==> src/rtl/fb_pkg.sv <==
// fb_pkg: shared timing defaults, counter sizing helpers and pixel-word layout
// for the framebuffer scan-out engine.
package fb_pkg;

  // Default 640x480 @ 60 Hz timing
  localparam int DEF_H_ACTIVE = 640;
  localparam int DEF_H_FP     = 16;
  localparam int DEF_H_SYNC   = 96;
  localparam int DEF_H_BP     = 48;
  localparam int DEF_V_ACTIVE = 480;
  localparam int DEF_V_FP     = 10;
  localparam int DEF_V_SYNC   = 2;
  localparam int DEF_V_BP     = 33;

  // Channel slots inside a RAM word; the word is packed {b,g,r}
  localparam int FIELD_R = 0;
  localparam int FIELD_G = 1;
  localparam int FIELD_B = 2;

  // Control bits that travel down the latency-matching delay line
  typedef struct packed {
    logic de;
    logic hs;
    logic vs;
  } vid_ctl_t;

  localparam vid_ctl_t CTL_IDLE = '{de: 1'b0, hs: 1'b1, vs: 1'b1};

  function automatic int h_total(input int act, input int fp, input int sync, input int bp);
    return act + fp + sync + bp;
  endfunction

  function automatic int v_total(input int act, input int fp, input int sync, input int bp);
    return act + fp + sync + bp;
  endfunction

  // One spare code so sync-end comparisons never alias back to zero
  function automatic int cnt_width(input int total);
    return $clog2(total + 1);
  endfunction

endpackage

==> src/rtl/fb_scanout_if.sv <==
// fb_scanout_if: read port B of the dual-port frame RAM.
interface fb_scanout_if #(
  parameter int ADDR_W = 19,
  parameter int DATA_W = 12
);
  logic [ADDR_W-1:0] rd_addr;
  logic              rd_en;
  logic [DATA_W-1:0] rd_data;

  modport master (output rd_addr, output rd_en, input rd_data);
  modport slave  (input rd_addr, input rd_en, output rd_data);
endinterface

==> src/rtl/vga_timing_gen.sv <==
// vga_timing_gen: stage-0 pixel/line counters with raw sync, active flags and
// the frame-start pulse. Everything advances only on pix_ce ticks.
module vga_timing_gen import fb_pkg::*; #(
  parameter int H_ACTIVE = DEF_H_ACTIVE,
  parameter int H_FP     = DEF_H_FP,
  parameter int H_SYNC   = DEF_H_SYNC,
  parameter int H_BP     = DEF_H_BP,
  parameter int V_ACTIVE = DEF_V_ACTIVE,
  parameter int V_FP     = DEF_V_FP,
  parameter int V_SYNC   = DEF_V_SYNC,
  parameter int V_BP     = DEF_V_BP,
  localparam int HW = cnt_width(h_total(H_ACTIVE, H_FP, H_SYNC, H_BP)),
  localparam int VW = cnt_width(v_total(V_ACTIVE, V_FP, V_SYNC, V_BP))
) (
  input  logic          clk,
  input  logic          reset,
  input  logic          pix_ce,
  output logic [HW-1:0] hcnt,
  output logic          active,
  output logic          hs_raw,
  output logic          vs_raw,
  output logic          origin,
  output logic          line_end,
  output logic          odd_line,
  output logic          frame_start,
  output logic          vblank
);

  localparam int H_TOTAL = h_total(H_ACTIVE, H_FP, H_SYNC, H_BP);
  localparam int V_TOTAL = v_total(V_ACTIVE, V_FP, V_SYNC, V_BP);

  localparam logic [HW-1:0] H_ACT  = HW'(H_ACTIVE);
  localparam logic [HW-1:0] H_LAST = HW'(H_TOTAL - 1);
  localparam logic [HW-1:0] HS_BEG = HW'(H_ACTIVE + H_FP);
  localparam logic [HW-1:0] HS_END = HW'(H_ACTIVE + H_FP + H_SYNC);
  localparam logic [VW-1:0] V_ACT  = VW'(V_ACTIVE);
  localparam logic [VW-1:0] V_LAST = VW'(V_TOTAL - 1);
  localparam logic [VW-1:0] VS_BEG = VW'(V_ACTIVE + V_FP);
  localparam logic [VW-1:0] VS_END = VW'(V_ACTIVE + V_FP + V_SYNC);

  logic [VW-1:0] vcnt;

  // Decode the current counter position into area, sync and origin flags
  always_comb begin
    active   = (hcnt < H_ACT) && (vcnt < V_ACT);
    hs_raw   = !((hcnt >= HS_BEG) && (hcnt < HS_END));
    vs_raw   = !((vcnt >= VS_BEG) && (vcnt < VS_END));
    origin   = (hcnt == '0) && (vcnt == '0);
    line_end = (hcnt == H_LAST);
    odd_line = vcnt[0];
  end

  // Raster counters, frame-start pulse and vblank flag
  always_ff @(posedge clk) begin
    if (reset) begin
      hcnt        <= '0;
      vcnt        <= '0;
      frame_start <= 1'b0;
      vblank      <= 1'b0;
    end else begin
      frame_start <= pix_ce & origin;
      if (pix_ce) begin
        vblank <= (vcnt >= V_ACT);
        if (hcnt == H_LAST) begin
          hcnt <= '0;
          vcnt <= (vcnt == V_LAST) ? '0 : vcnt + 1'b1;
        end else begin
          hcnt <= hcnt + 1'b1;
        end
      end
    end
  end

endmodule

==> src/rtl/fb_scanout.sv <==
// fb_scanout: VGA scan-out engine. Generates read addresses into the frame RAM
// (1x or 2x replicated, frame-latched base), then delays de/hsync/vsync by the
// RAM latency plus the colour register so every pin lines up with its pixel.
module fb_scanout import fb_pkg::*; #(
  parameter int H_ACTIVE = DEF_H_ACTIVE,
  parameter int H_FP     = DEF_H_FP,
  parameter int H_SYNC   = DEF_H_SYNC,
  parameter int H_BP     = DEF_H_BP,
  parameter int V_ACTIVE = DEF_V_ACTIVE,
  parameter int V_FP     = DEF_V_FP,
  parameter int V_SYNC   = DEF_V_SYNC,
  parameter int V_BP     = DEF_V_BP,
  parameter int ADDR_W   = 19,
  parameter int CH_W     = 4,
  parameter int RAM_LAT  = 1,
  localparam int HW = cnt_width(h_total(H_ACTIVE, H_FP, H_SYNC, H_BP))
) (
  input  logic              clk,
  input  logic              reset,
  input  logic              pix_ce,
  input  logic              scale,
  input  logic [ADDR_W-1:0] base_addr,
  fb_scanout_if.master      ram,
  output logic              hsync,
  output logic              vsync,
  output logic              de,
  output logic [CH_W-1:0]   r,
  output logic [CH_W-1:0]   g,
  output logic [CH_W-1:0]   b,
  output logic              frame_start,
  output logic              vblank
);

  if ((H_ACTIVE % 2) != 0 || (V_ACTIVE % 2) != 0) begin : g_geom_err
    $error("fb_scanout: H_ACTIVE and V_ACTIVE must be even");
  end
  if (RAM_LAT < 1 || RAM_LAT > 3) begin : g_lat_err
    $error("fb_scanout: RAM_LAT must be in 1..3");
  end

  localparam logic [ADDR_W-1:0] STEP_1X = ADDR_W'(H_ACTIVE);
  localparam logic [ADDR_W-1:0] STEP_2X = ADDR_W'(H_ACTIVE / 2);

  logic [HW-1:0]     hcnt;
  logic              active, hs_raw, vs_raw, origin, line_end, odd_line;
  logic              scale_r;
  logic [ADDR_W-1:0] line_base_r, addr_r;
  vid_ctl_t          ctl_r;
  vid_ctl_t          dly_r [RAM_LAT];
  logic              scale_cur;
  logic [ADDR_W-1:0] base_cur, col, addr_nxt, line_step;

  vga_timing_gen #(
    .H_ACTIVE(H_ACTIVE), .H_FP(H_FP), .H_SYNC(H_SYNC), .H_BP(H_BP),
    .V_ACTIVE(V_ACTIVE), .V_FP(V_FP), .V_SYNC(V_SYNC), .V_BP(V_BP)
  ) u_timing (
    .clk(clk), .reset(reset), .pix_ce(pix_ce), .hcnt(hcnt), .active(active),
    .hs_raw(hs_raw), .vs_raw(vs_raw), .origin(origin), .line_end(line_end),
    .odd_line(odd_line), .frame_start(frame_start), .vblank(vblank)
  );

  assign ram.rd_addr = addr_r;
  assign ram.rd_en   = ctl_r.de;

  // Address of the current pixel; at the origin the live inputs stand in for
  // the shadows that are being loaded on that same tick
  always_comb begin
    scale_cur = scale_r;
    base_cur  = line_base_r;
    if (origin) begin
      scale_cur = scale;
      base_cur  = base_addr;
    end else begin
      scale_cur = scale_r;
      base_cur  = line_base_r;
    end
    if (scale_cur) col = ADDR_W'(hcnt >> 1);
    else           col = ADDR_W'(hcnt);
    addr_nxt = base_cur + col;
    // In 2x mode each source row is shown twice, so only odd lines advance it
    if (!scale_r)      line_step = STEP_1X;
    else if (odd_line) line_step = STEP_2X;
    else               line_step = '0;
  end

  // Frame shadows, incremental line base, fetch address and stage-1 control
  always_ff @(posedge clk) begin
    if (reset) begin
      scale_r     <= 1'b0;
      line_base_r <= '0;
      addr_r      <= '0;
      ctl_r       <= CTL_IDLE;
    end else if (pix_ce) begin
      if (origin) begin
        scale_r     <= scale;
        line_base_r <= base_addr;
      end else if (line_end) begin
        line_base_r <= line_base_r + line_step;
      end
      if (active) addr_r <= addr_nxt;
      ctl_r <= '{de: active, hs: hs_raw, vs: vs_raw};
    end
  end

  // Delay control by the RAM latency, then register it together with colour
  always_ff @(posedge clk) begin
    if (reset) begin
      for (int i = 0; i < RAM_LAT; i++) dly_r[i] <= CTL_IDLE;
      de    <= 1'b0;
      hsync <= 1'b1;
      vsync <= 1'b1;
      r     <= '0;
      g     <= '0;
      b     <= '0;
    end else if (pix_ce) begin
      dly_r[0] <= ctl_r;
      for (int i = 1; i < RAM_LAT; i++) dly_r[i] <= dly_r[i-1];
      de    <= dly_r[RAM_LAT-1].de;
      hsync <= dly_r[RAM_LAT-1].hs;
      vsync <= dly_r[RAM_LAT-1].vs;
      if (dly_r[RAM_LAT-1].de) begin
        r <= ram.rd_data[FIELD_R*CH_W +: CH_W];
        g <= ram.rd_data[FIELD_G*CH_W +: CH_W];
        b <= ram.rd_data[FIELD_B*CH_W +: CH_W];
      end else begin
        r <= '0;
        g <= '0;
        b <= '0;
      end
    end
  end

endmodule

==> src/flat_wrapper.sv <==
// flat-port wrapper written by rule: the top's interface ports become plain ports
module fb_scanout_flat import fb_pkg::*;
#(
  parameter int H_ACTIVE = DEF_H_ACTIVE,
  parameter int H_FP     = DEF_H_FP,
  parameter int H_SYNC   = DEF_H_SYNC,
  parameter int H_BP     = DEF_H_BP,
  parameter int V_ACTIVE = DEF_V_ACTIVE,
  parameter int V_FP     = DEF_V_FP,
  parameter int V_SYNC   = DEF_V_SYNC,
  parameter int V_BP     = DEF_V_BP,
  parameter int ADDR_W   = 19,
  parameter int CH_W     = 4,
  parameter int RAM_LAT  = 1,
  localparam int HW = cnt_width(h_total(H_ACTIVE, H_FP, H_SYNC, H_BP))
)
  (clk, reset, pix_ce, scale, base_addr, hsync, vsync, de, r, g, b, frame_start, vblank, ram_rd_addr, ram_rd_en, ram_rd_data);
  fb_scanout_if #(.ADDR_W(ADDR_W), .DATA_W(3*CH_W)) ram_i ();
  input  logic clk;
  input  logic reset;
  input  logic pix_ce;
  input  logic scale;
  input  logic [ADDR_W-1:0] base_addr;
  output logic hsync;
  output logic vsync;
  output logic de;
  output logic [CH_W-1:0] r;
  output logic [CH_W-1:0] g;
  output logic [CH_W-1:0] b;
  output logic frame_start;
  output logic vblank;
  output wire logic [$bits(ram_i.rd_addr)-1:0] ram_rd_addr;
  output wire logic [$bits(ram_i.rd_en)-1:0] ram_rd_en;
  input wire logic [$bits(ram_i.rd_data)-1:0] ram_rd_data;
  assign ram_rd_addr = ram_i.rd_addr;
  assign ram_rd_en = ram_i.rd_en;
  assign ram_i.rd_data = ram_rd_data;
  fb_scanout #(.H_ACTIVE(H_ACTIVE), .H_FP(H_FP), .H_SYNC(H_SYNC), .H_BP(H_BP), .V_ACTIVE(V_ACTIVE), .V_FP(V_FP), .V_SYNC(V_SYNC), .V_BP(V_BP), .ADDR_W(ADDR_W), .CH_W(CH_W), .RAM_LAT(RAM_LAT)) u_core (.clk(clk), .reset(reset), .pix_ce(pix_ce), .scale(scale), .base_addr(base_addr), .ram(ram_i), .hsync(hsync), .vsync(vsync), .de(de), .r(r), .g(g), .b(b), .frame_start(frame_start), .vblank(vblank));
endmodule
==> config.mk <==
export PLATFORM = ihp-sg13g2
export DESIGN_NAME = fb_scanout_flat
export DESIGN_NICKNAME = d
export VERILOG_FILES = /design/src/rtl/fb_pkg.sv /design/src/rtl/fb_scanout_if.sv /design/src/rtl/vga_timing_gen.sv /design/src/rtl/fb_scanout.sv /design/src/flat_wrapper.sv
export SDC_FILE = /design/constraint.sdc
export NUM_CORES = 1
export LEC_CHECK = 0
export BUFFER_PORTS_ARGS = -buffer_cell sg13g2_buf_2
export CAP_MARGIN = 40
export CORE_ASPECT_RATIO = 1.75
export CORE_UTILIZATION = 40
export DETAILED_ROUTE_END_ITERATION = 8
export PLACE_DENSITY_LB_ADDON = 0.25
export SLEW_MARGIN = 10
export SYNTH_ARGS = -nofsm -noshare
export SYNTH_HDL_FRONTEND = slang
export SYNTH_SLANG_ARGS = --single-unit
==> constraint.sdc <==
create_clock -name clk -period 3.2 [get_ports clk]
set_clock_uncertainty 0.05 [all_clocks]
set_input_delay 0 -clock clk [delete_from_list [all_inputs] [get_ports clk]]
set_output_delay 0 -clock clk [all_outputs]
set_load 0.02 [all_outputs]
==> summary.txt, run 1 <==
fin util: 0.511
GP Congestion: 0.542
busiest grt layer: Metal2
fraction of layout cells with a size suffix above 1: 0.116
Core Rows: 53
Die Wd: 151 um
Maximum Capacitance Violations: 0
Layout Area Growth over Synthesis: 25.2%
Power per Cell Area: 248 nW/um^2
vias in the first global route: 4956
Layout fillers: 1363
global-route Metal3 utilization: 0.105
Metal2 Use GR: 0.222
Avg WL per Cell: 24.1 um
DRC: 0
fin. max-slew vios: 0
distinct cell type count after synthesis: 36
CTS resizes: 0
Top FF cell, synth: dfrbpq_1
Clk Latency, worst-skew pair: 0.30 ns
Final HPWL DP: 16200 um
dominant cells by area after synthesis: dfrbpq_1 (42%), nor2_1 (6.6%), a21oi_1 (5.2%)
Die Ht: 239 um
initial antenna violation count: 0
Cells on Worst Hold Path: 5
Hold/Removal Path Class: primary input to register
GR Layer Usage Metal4: 0.00225
initial detailed-routing violation count: 333
CTS Sinks: 82
CP startpoint kind: register
fin crit period: 2.93 ns
violated checks: max-fanout violations
IO Count: 72
routed wire length: 20500 um
R2R depth: 13
synth warn: 1
DRT antenna net count: 0
CP max FO: 7
die area: 36100 um^2
register area share after synthesis: 0.424
Worst setup EP type: register
FF-to-FF setup slack: 0.27 ns
FF+latch area: 4020 um^2
status: finished, violations left
Critical Path RT: 3.32 ns
cell taking the most area after synthesis: dfrbpq_1
drt pass-1 iters: 5
Lkg Pwr: 0.770 uW
Gate Count Post-Synth: 648
Cell Area, Placed: 10500 um^2
Worst EP arrival: 3.05 ns
worst-case clock buffer depth: 2
CTS clock-pin slew for the worst setup and hold paths: 0.03 ns
Tapcells: 0
Design Area, Final: 11900 um^2
Setup TNS: 0 ns
unrepaired setup endpoints after global routing: false
Total GRT Usage: 0.0784
H-tree depth: 4
cell area after synthesis: 9470 um^2
total gr overflow: 0
Yosys top cell area share: 0.424
endpoints failing setup: 0
largest net degree at the start of global routing: 17
slew margin rel.: 0.855
Starting Density: 0.409
max-fanout violation count: 1
Yosys reg bits: 82
CTS buffer count: 17
Hold Fails Final Rpt: 0
Root Buffer: buf_8
WS Path Type: register to register
multi-input combinational cell area: 4810 um^2
Core Area: 23200 um^2
via count: 5066
DR vias/cell: 5.96
nets: 873
CTS tree: done
syn_area_per_cell: 14.6 um^2
Highest Clock Rate: 341 MHz
Antenna Cells: 0
input/output buffers: 71
count leader, synth: nor2_1
global-route wire length before repair: 32600 um
Tcrit/Tclk final: 0.916
VDD IR max: 0.00412 V
worst-margin pin slew: 0.363 ns
Commonest cells post-synth: nor2_1 (86), dfrbpq_1 (82), nand2_1 (64)
-- stage by stage --
step,hold WS [ns],power [uW],instances,worst slack (ns)
after global placement,0.125,1810,787,0.419
after global routing,0.0220,3050,850,0.0445
after CTS,0.0000228,2960,850,0.307
after detailed placement,0.129,1810,787,0.308
after floorplan,0.0558,1720,729,0.963
final,0.0202,2940,850,0.270
-- critical path: stages, from the launching register on --
cell      delay, ns
dfrbpq_1       0.23
nor4_2         0.21
nand4_1        0.35
nor2_2         0.27
buf_1          0.22
mux2_1         0.26
a221oi_1       0.17
a21o_1         0.11
nand3_1        0.11
o21ai_1        0.26
mux2_1         0.23
nor3_1         0.14
xor2_1         0.13
a21oi_1        0.07
-- routing by layer --
metal | up-vias | wire length [um]
Metal5 | - | 0
Metal2 | 2269 | 11100
Metal3 | 213 | 7920
Metal4 | 0 | 1400
Metal1 | 2584 | -
-- registers in the layout (all words and copies together), names as in the netlist --
name / flops
u_core.r: 4
u_core.u_timing.hcnt: 10
u_core.de: 1
u_core.u_timing.frame_start: 1
u_core.ctl_r: 2
u_core.vsync: 1
u_core.ram.rd_addr: 19
u_core.ram.rd_en: 1
u_core.dly_r: 3
u_core.u_timing.vblank: 1
u_core.u_timing.vcnt: 10
u_core.g: 4
u_core.scale_r: 1
u_core.hsync: 1
u_core.line_base_r: 19
u_core.b: 4
-- worst paths after layout --
kind                            from                endpoint
max          u_core.u_timing.vcnt[5]   u_core.ram.rd_addr[9]
min                     base_addr[9]   u_core.line_base_r[9]
max reg2reg  u_core.u_timing.vcnt[5]   u_core.ram.rd_addr[9]
min reg2reg   u_core.ram.rd_addr[14]  u_core.ram.rd_addr[14]
-- where the power goes --
part	total [uW]	switching [uW]	internal (uW)
registers	1470	25.1	1440
clock network	1110	352	761
logic	361	213	148
total	2940	590	2350
-- placed cells by master, fill, tap and decap left out, drive strengths merged --
master       Yosys  final
buf             56    131
nor2            88     88
dfrbpq          82     82
tiehi            1     82
nand2           66     66
a21oi           55     55
o21ai           54     54
inv             24     38
dlygate4sd3      0     32
xnor2           30     30
nand3           27     27
a22oi           26     26
and2            22     22
nor3            22     22
mux2            18     18
xor2            15     15
a21o            11     11
nand4            8      8
or2              8      8
and3             6      6
a221oi           5      5
nor4             5      5
nand2b           4      4
nand3b           4      4
nor2b            4      4
and4             3      3
or4              2      2
or3              2      2
-- layout make-up --
cell class              instances  area share
inverters                      24      0.0110
flip-flops and latches         82       0.339
tie cells                      82      0.0502
clock inverters                14     0.00643
clock buffers                  17      0.0632
multi-input cells             485       0.405
repair buffers                146       0.125
-- cells by family (layout without fill, tap and decap cells) --
logic type             count (synthesis)  in the layout  share of synthesized area
flip-flops                            82             82                      0.424
AND/OR/NAND/NOR                      271            271                      0.247
multiplexers                          18             18                     0.0345
buffers and inverters                 80            201                     0.0675
XOR/XNOR                              45             45                     0.0690
other                                  1             82                   0.000767
AO/OA/AOI/OAI                        151            151                      0.157
-- repair_timing --
| action | CTS | global route |
|---|---|---|
| hold buffers | 32 | 0 |
| hold endpoints to repair | 40 | 0 |
| endpoints found under the setup margin | 0 | 0 |
| setup buffers | 0 | 0 |
(Power assumes the default switching activity.)
==> run 2, diff against run 1 <==
Settings changed: ABC_AREA from default to 1, BUFFER_PORTS_ARGS -buffer_cell sg13g2_buf_2 to -buffer_cell sg13g2_buf_1, TNS_END_PERCENT from default to 30.
==> run 2 against run 1 <==
Compared with the run above: the run still ends with max-fanout violations unresolved; die area shrank 7.5%; combinational power decreased by 2%; setup slack gained 0.33 ns; via count fell by 8.3%; sequential share of layout area is 2.7 points higher; largest cell class is now flip-flops and latches; largest power group unchanged.
==> summary.txt, run 2 <==
Maximum Capacitance Violations: 0
fraction of layout cells with a size suffix above 1: 0.0493
drt pass-1 iters: 5
Tapcells: 0
Worst EP arrival: 2.73 ns
Fin Hold WS: 0.0488 ns
leading cell type in the layout, fill and taps excluded: inv_1
commonest non-fill, non-tap cells in the layout: inv_1 (106), nand2_1 (105), buf_1 (101), dfrbpq_1 (82), tiehi (82)
Core Area: 20900 um^2
Final HPWL DP: 14400 um
CTS clock-pin slew for the worst setup and hold paths: 0.03 ns
IO Count: 72
Core Rows: 50
fin. max-slew vios: 0
combinational power share: 0.121
Layout fillers: 1240
nets: 875
via count: 4644
Lkg Pwr: 0.670 uW
Avg WL per Cell: 20.9 um
largest net degree at the start of global routing: 17
distinct cell type count after synthesis: 26
initial detailed-routing violation count: 208
slew margin rel.: 0.867
fin util: 0.527
Hold/Removal Path Class: primary input to register
P_sw: 588 uW
endpoints failing setup: 0
DR vias/cell: 5.45
Flop pwr share: 0.501
Total GRT Usage: 0.0757
Switching Fraction: 0.201
die area: 33400 um^2
worst-case clock buffer depth: 2
FF+latch area: 4020 um^2
global-route wire length before repair: 28700 um
worst-margin pin slew: 0.335 ns
initial antenna violation count: 0
Setup TNS: 0 ns
Tot Pwr: 2920 uW
Root Buffer: buf_8
syn_area_per_cell: 13.6 um^2
vias in the first global route: 4559
fin crit period: 2.60 ns
Tcrit/Tclk final: 0.814
Worst setup EP type: register
fin worst setup slack: 0.596 ns
violated checks: max-fanout violations
Critical Path RT: 3.33 ns
Hold Fails Final Rpt: 0
clock group share of total power: 0.378
total gr overflow: 0
cell taking the most area after synthesis: dfrbpq_1
CP max FO: 8
Post-Place Setup Slack: 0.595 ns
Yosys top cell area share: 0.467
CTS tree: done
multi-input combinational cell area: 3820 um^2
Power per Cell Area: 266 nW/um^2
Die Ht: 229 um
count leader, synth: nand2_1
routed wire length: 17800 um
unrepaired setup endpoints after global routing: false
register area share after synthesis: 0.467
Clk Latency, worst-skew pair: 0.30 ns
max-fanout violation count: 1
synth warn: 1
CTS buffer count: 17
input/output buffers: 71
Highest Clock Rate: 384 MHz
DRC: 0
Top FF cell, synth: dfrbpq_1
dominant cells by area after synthesis: dfrbpq_1 (47%), nand2_1 (8.9%), o21ai_1 (7.2%)
DRT antenna net count: 0
VDD IR max: 0.00494 V
CP startpoint kind: register
GP Congestion: 0.535
Layout Area Growth over Synthesis: 27.9%
Antenna Cells: 0
Yosys reg bits: 82
Starting Density: 0.412
Commonest cells post-synth: nand2_1 (105), inv_1 (92), dfrbpq_1 (82)
status: finished, violations left
internal power: 2330 uW
cell area after synthesis: 8590 um^2
CTS Sinks: 82
H-tree depth: 4
postcts setup bufs: 0
Die Wd: 146 um
Gate Count Post-Synth: 634
WS Path Type: register to register
-- run 2: cell types whose count changed after synthesis, sizes merged, moves of 9 or more --
cell   delta
a21oi     -9
a22oi    -14
nor2b    +13
xnor2    -17
o21ai    +14
buf      -31
inv      +69
a21o      -9
xor2     -14
nor2     -11
mux2     -18
nand2    +53
and2     -22
-- run 2: power groups by stage --
stage / Combinational [uW] / Sequential (uW) / Clock, uW
final: 353 / 1470 / 1100
after CTS: 354 / 1470 / 1130
after detailed placement: 330 / 1480 / 0
after floorplan: 228 / 1490 / 0
after global placement: 325 / 1480 / 0
after global routing: 398 / 1470 / 1170
-- run 2: kinds of logic (layout without fill, tap and decap cells) --
| logic type | Yosys count | count (layout) | share of synthesized area |
|---|---|---|---|
| AND/OR/NAND/NOR | 284 | 284 | 0.271 |
| AO/OA/AOI/OAI | 135 | 135 | 0.150 |
| buffers and inverters | 118 | 255 | 0.0872 |
| flip-flops | 82 | 82 | 0.467 |
| XOR/XNOR | 14 | 14 | 0.0236 |
| other | 1 | 82 | 0.000844 |
-- run 2: repair_timing --
action	in CTS	in global routing
hold buffers	30	0
hold endpoints to repair	31	0
resized for setup	0	0
-- run 2: final timing paths --
check,from,end,slack [ns],cells after the start
max,u_core.u_timing.vcnt[2],u_core.ram.rd_addr[18],0.60,24
min,base_addr[13],u_core.line_base_r[13],0.05,4
max reg2reg,u_core.u_timing.vcnt[2],u_core.ram.rd_addr[18],0.60,24
min reg2reg,u_core.b[2],u_core.b[2],0.24,2
-- run 2: critical path: stages (launching register included) --
cell,delay (ns)
dfrbpq_1,0.21
nor2_1,0.16
nand2_1,0.09
nor2b_1,0.08
nor2b_2,0.19
nand2_2,0.10
nand2_2,0.07
buf_1,0.17
nand2_2,0.07
nand2_2,0.06
xnor2_1,0.12
nand3_1,0.15
nand3_1,0.08
nand3_1,0.12
nand2_2,0.05
nand3_1,0.08
nand2_2,0.06
nand2_2,0.06
nand2_2,0.04
nand3_1,0.14
nor2b_2,0.12
nand3_1,0.09
nand2_1,0.05
nor2_1,0.04
nor2_2,0.04
-- run 2: through the flow --
stage / std cells / cell area (um^2)
after floorplan: 715 / 9180
after global placement: 791 / 9670
after detailed placement: 791 / 9670
after CTS: 852 / 11000
after global routing: 852 / 11000
final: 852 / 11000
-- run 2: area by class of cell --
cell class                 instances  area share
inverter                          93      0.0462
multi-input combinational        433       0.348
tie                               82      0.0542
clock inverter                    14     0.00693
timing repair buffer             131       0.111
clock buffer                      17      0.0682
sequential                        82       0.366
-- run 2: metal layers --
metal | vias up | wire length [um] | part of all wire | global-route usage
Metal5 | - | 24 | 0.0013 | 0
Metal4 | 3 | 1050 | 0.059 | 0.00335
Metal3 | 151 | 6590 | 0.37 | 0.0967
Metal2 | 2026 | 10200 | 0.57 | 0.219
Metal1 | 2464 | - | - | -
==> run 3, diff against run 2 <==
Settings changed: ABC_AREA 1 to 0.
Clock period 3.2 ns to 2.65 ns, I/O delays scaled along.
==> run 3 against run 2 <==
Compared with the run above: the run still ends with max-fanout violations unresolved; largest power group unchanged; clock power grew 22%; utilization shrank 1.4 points; first-iteration DRC count increased by 63%; worst hold slack got worse by 0.016 ns; count of clock-buffer cells in the layout unchanged; register-to-register slack got worse by 0.45 ns.
==> summary.txt, run 3 (synthesis gave the netlist of run 1 again) <==
status: finished, violations left
violated checks: max-fanout violations
Hold/Removal Path Class: primary input to register
DR vias/cell: 5.86
commonest non-fill, non-tap cells in the layout: buf_1 (128), nor2_1 (86), dfrbpq_1 (82), tiehi (82), nand2_1 (64)
Tapcells: 0
Maximum Capacitance Violations: 0
critical path, cell by cell: nor4_2 -> nand4_1 -> buf_2 -> buf_1 -> nor3_2 -> buf_1 -> o21ai_1 -> nand4_1 -> a21oi_1 -> or4_1 -> o21ai_1 -> buf_2 -> mux2_1 -> nor3_1 -> xor2_1 -> a21oi_1
Clk Latency, worst-skew pair: 0.30 ns
slew margin rel.: 0.842
input/output buffers: 71
Die Ht: 239 um
HP Start: base_addr[7]
vias in the first global route: 5016
endpoints failing setup: 0
Power per Cell Area: 299 nW/um^2
Cells on Worst Hold Path: 4
Core Area: 23200 um^2
nets: 892
cell family with most CP delay: simple AND/OR/NAND/NOR gates
max-fanout violation count: 1
Core Rows: 53
Layout Area Growth over Synthesis: 25.4%
Buf+Inv Stages, Crit Path: 4
Critical Path RT: 2.77 ns
DRT antenna net count: 0
CTS Sinks: 82
Antenna Cells: 0
R2R Path End: u_core.ram.rd_addr[9]
initial detailed-routing violation count: 339
H-tree depth: 4
VDD IR max: 0.0146 V
Avg WL per Cell: 23.5 um
CTS buffer count: 17
Hold Fails Final Rpt: 0
DRC: 0
Highest Clock Rate: 399 MHz
RR Startpoint: u_core.u_timing.vcnt[5]
Setup TNS: 0 ns
worst-case clock buffer depth: 2
FF-to-FF setup slack: 0.14 ns
Finished Layout Cells: 869
Cell Area, Placed: 10400 um^2
via count: 5088
Starting Density: 0.409
Worst setup EP type: register
DR WL Metal3: 7960 um
Final HPWL DP: 16200 um
wl on Metal2: 11300 um
Worst path max stage delay: 0.26 ns
Top Layer Used: Metal4
fin util: 0.513
drt pass-1 iters: 5
leading cell type in the layout, fill and taps excluded: buf_1
fin crit period: 2.51 ns
R2R depth: 16
die area: 36100 um^2
Design Area, Final: 11900 um^2
CTS tree: done
dpl cells: 796
Die Wd: 151 um
fraction of layout cells with a size suffix above 1: 0.0391
Total GRT Usage: 0.0782
fin. max-slew vios: 0
CTS clock-pin slew for the worst setup and hold paths: 0.03 ns
initial antenna violation count: 0
Lkg Pwr: 0.770 uW
Fin Hold WS: 0.0332 ns
worst-margin pin slew: 0.397 ns
largest net degree at the start of global routing: 17
global-route wire length before repair: 32500 um
CP max FO: 6
WL Metal4: 1170 um
routed wire length: 20400 um
Hold Path Sink: u_core.line_base_r[7]
slowest CP cell: or4_1
CP startpoint kind: register
IO Count: 72
Worst EP arrival: 2.62 ns
total gr overflow: 0
Tcrit/Tclk final: 0.946
WS Path Type: register to register
GP Congestion: 0.539
Root Buffer: buf_8
==> run 3: worst reg2reg max path, stage delays in order (launching register included) <==
cell and delay (ns):
dfrbpq_1 0.23, nor4_2 0.21, nand4_1 0.14, buf_2 0.12, buf_1 0.11, nor3_2 0.15, buf_1 0.11, o21ai_1 0.09
nand4_1 0.10, a21oi_1 0.08, or4_1 0.26, o21ai_1 0.11, buf_2 0.12, mux2_1 0.16, nor3_1 0.14, xor2_1 0.13
a21oi_1 0.07
==> run 3: where the power goes <==
part / total (uW) / internal, uW / switching, uW
Sequential: 1770 / 1740 / 28.2
Clock: 1340 / 919 / 422
Combinational: 442 / 179 / 263
==> run 3: worst max path at each step <==
stage,endpoint,slack (ns),depth (start not counted),startpoint
after floorplan,u_core.ram.rd_addr[9],0.41,16,u_core.u_timing.vcnt[5]
after global placement,u_core.ram.rd_addr[9],0.12,13,u_core.u_timing.vcnt[5]
after detailed placement,u_core.ram.rd_addr[9],0.05,13,u_core.u_timing.vcnt[5]
after CTS,u_core.ram.rd_addr[9],0.01,13,u_core.u_timing.vcnt[5]
after global routing,u_core.ram.rd_addr[9],-0.01,16,u_core.u_timing.vcnt[6]
final,u_core.ram.rd_addr[9],0.14,16,u_core.u_timing.vcnt[5]
==> run 3: layout make-up <==
| cell class | instances | area [um^2] |
|---|---|---|
| tie cells | 82 | 595 |
| multi-input cells | 485 | 4810 |
| clock inverters | 14 | 76.2 |
| repair buffers | 165 | 1500 |
| clock buffers | 17 | 749 |
| inverters | 24 | 131 |
| fillers | 1340 | 11300 |
| flip-flops and latches | 82 | 4020 |
==> run 3: metrics by stage <==
stage	worst slack, ns	total power [uW]
final	0.144	3550
after detailed placement	0.0524	2190
after global routing	-0.0150	3690
after CTS	0.0140	3580
after floorplan	0.413	2080
after global placement	0.116	2180
==> run 3: layer usage <==
layer	vias to the layer above	GRT usage
Metal5	-	0
Metal4	0	0.00412
Metal3	161	0.105
Metal2	2306	0.218
Metal1	2621	-
==> run 3: repair_timing <==
action,4_1_cts,5_1_grt
hold buffers,32,0
endpoints found under the hold margin,42,0
setup buffers,0,10
resized for setup,0,1
setup endpoints to repair,0,10
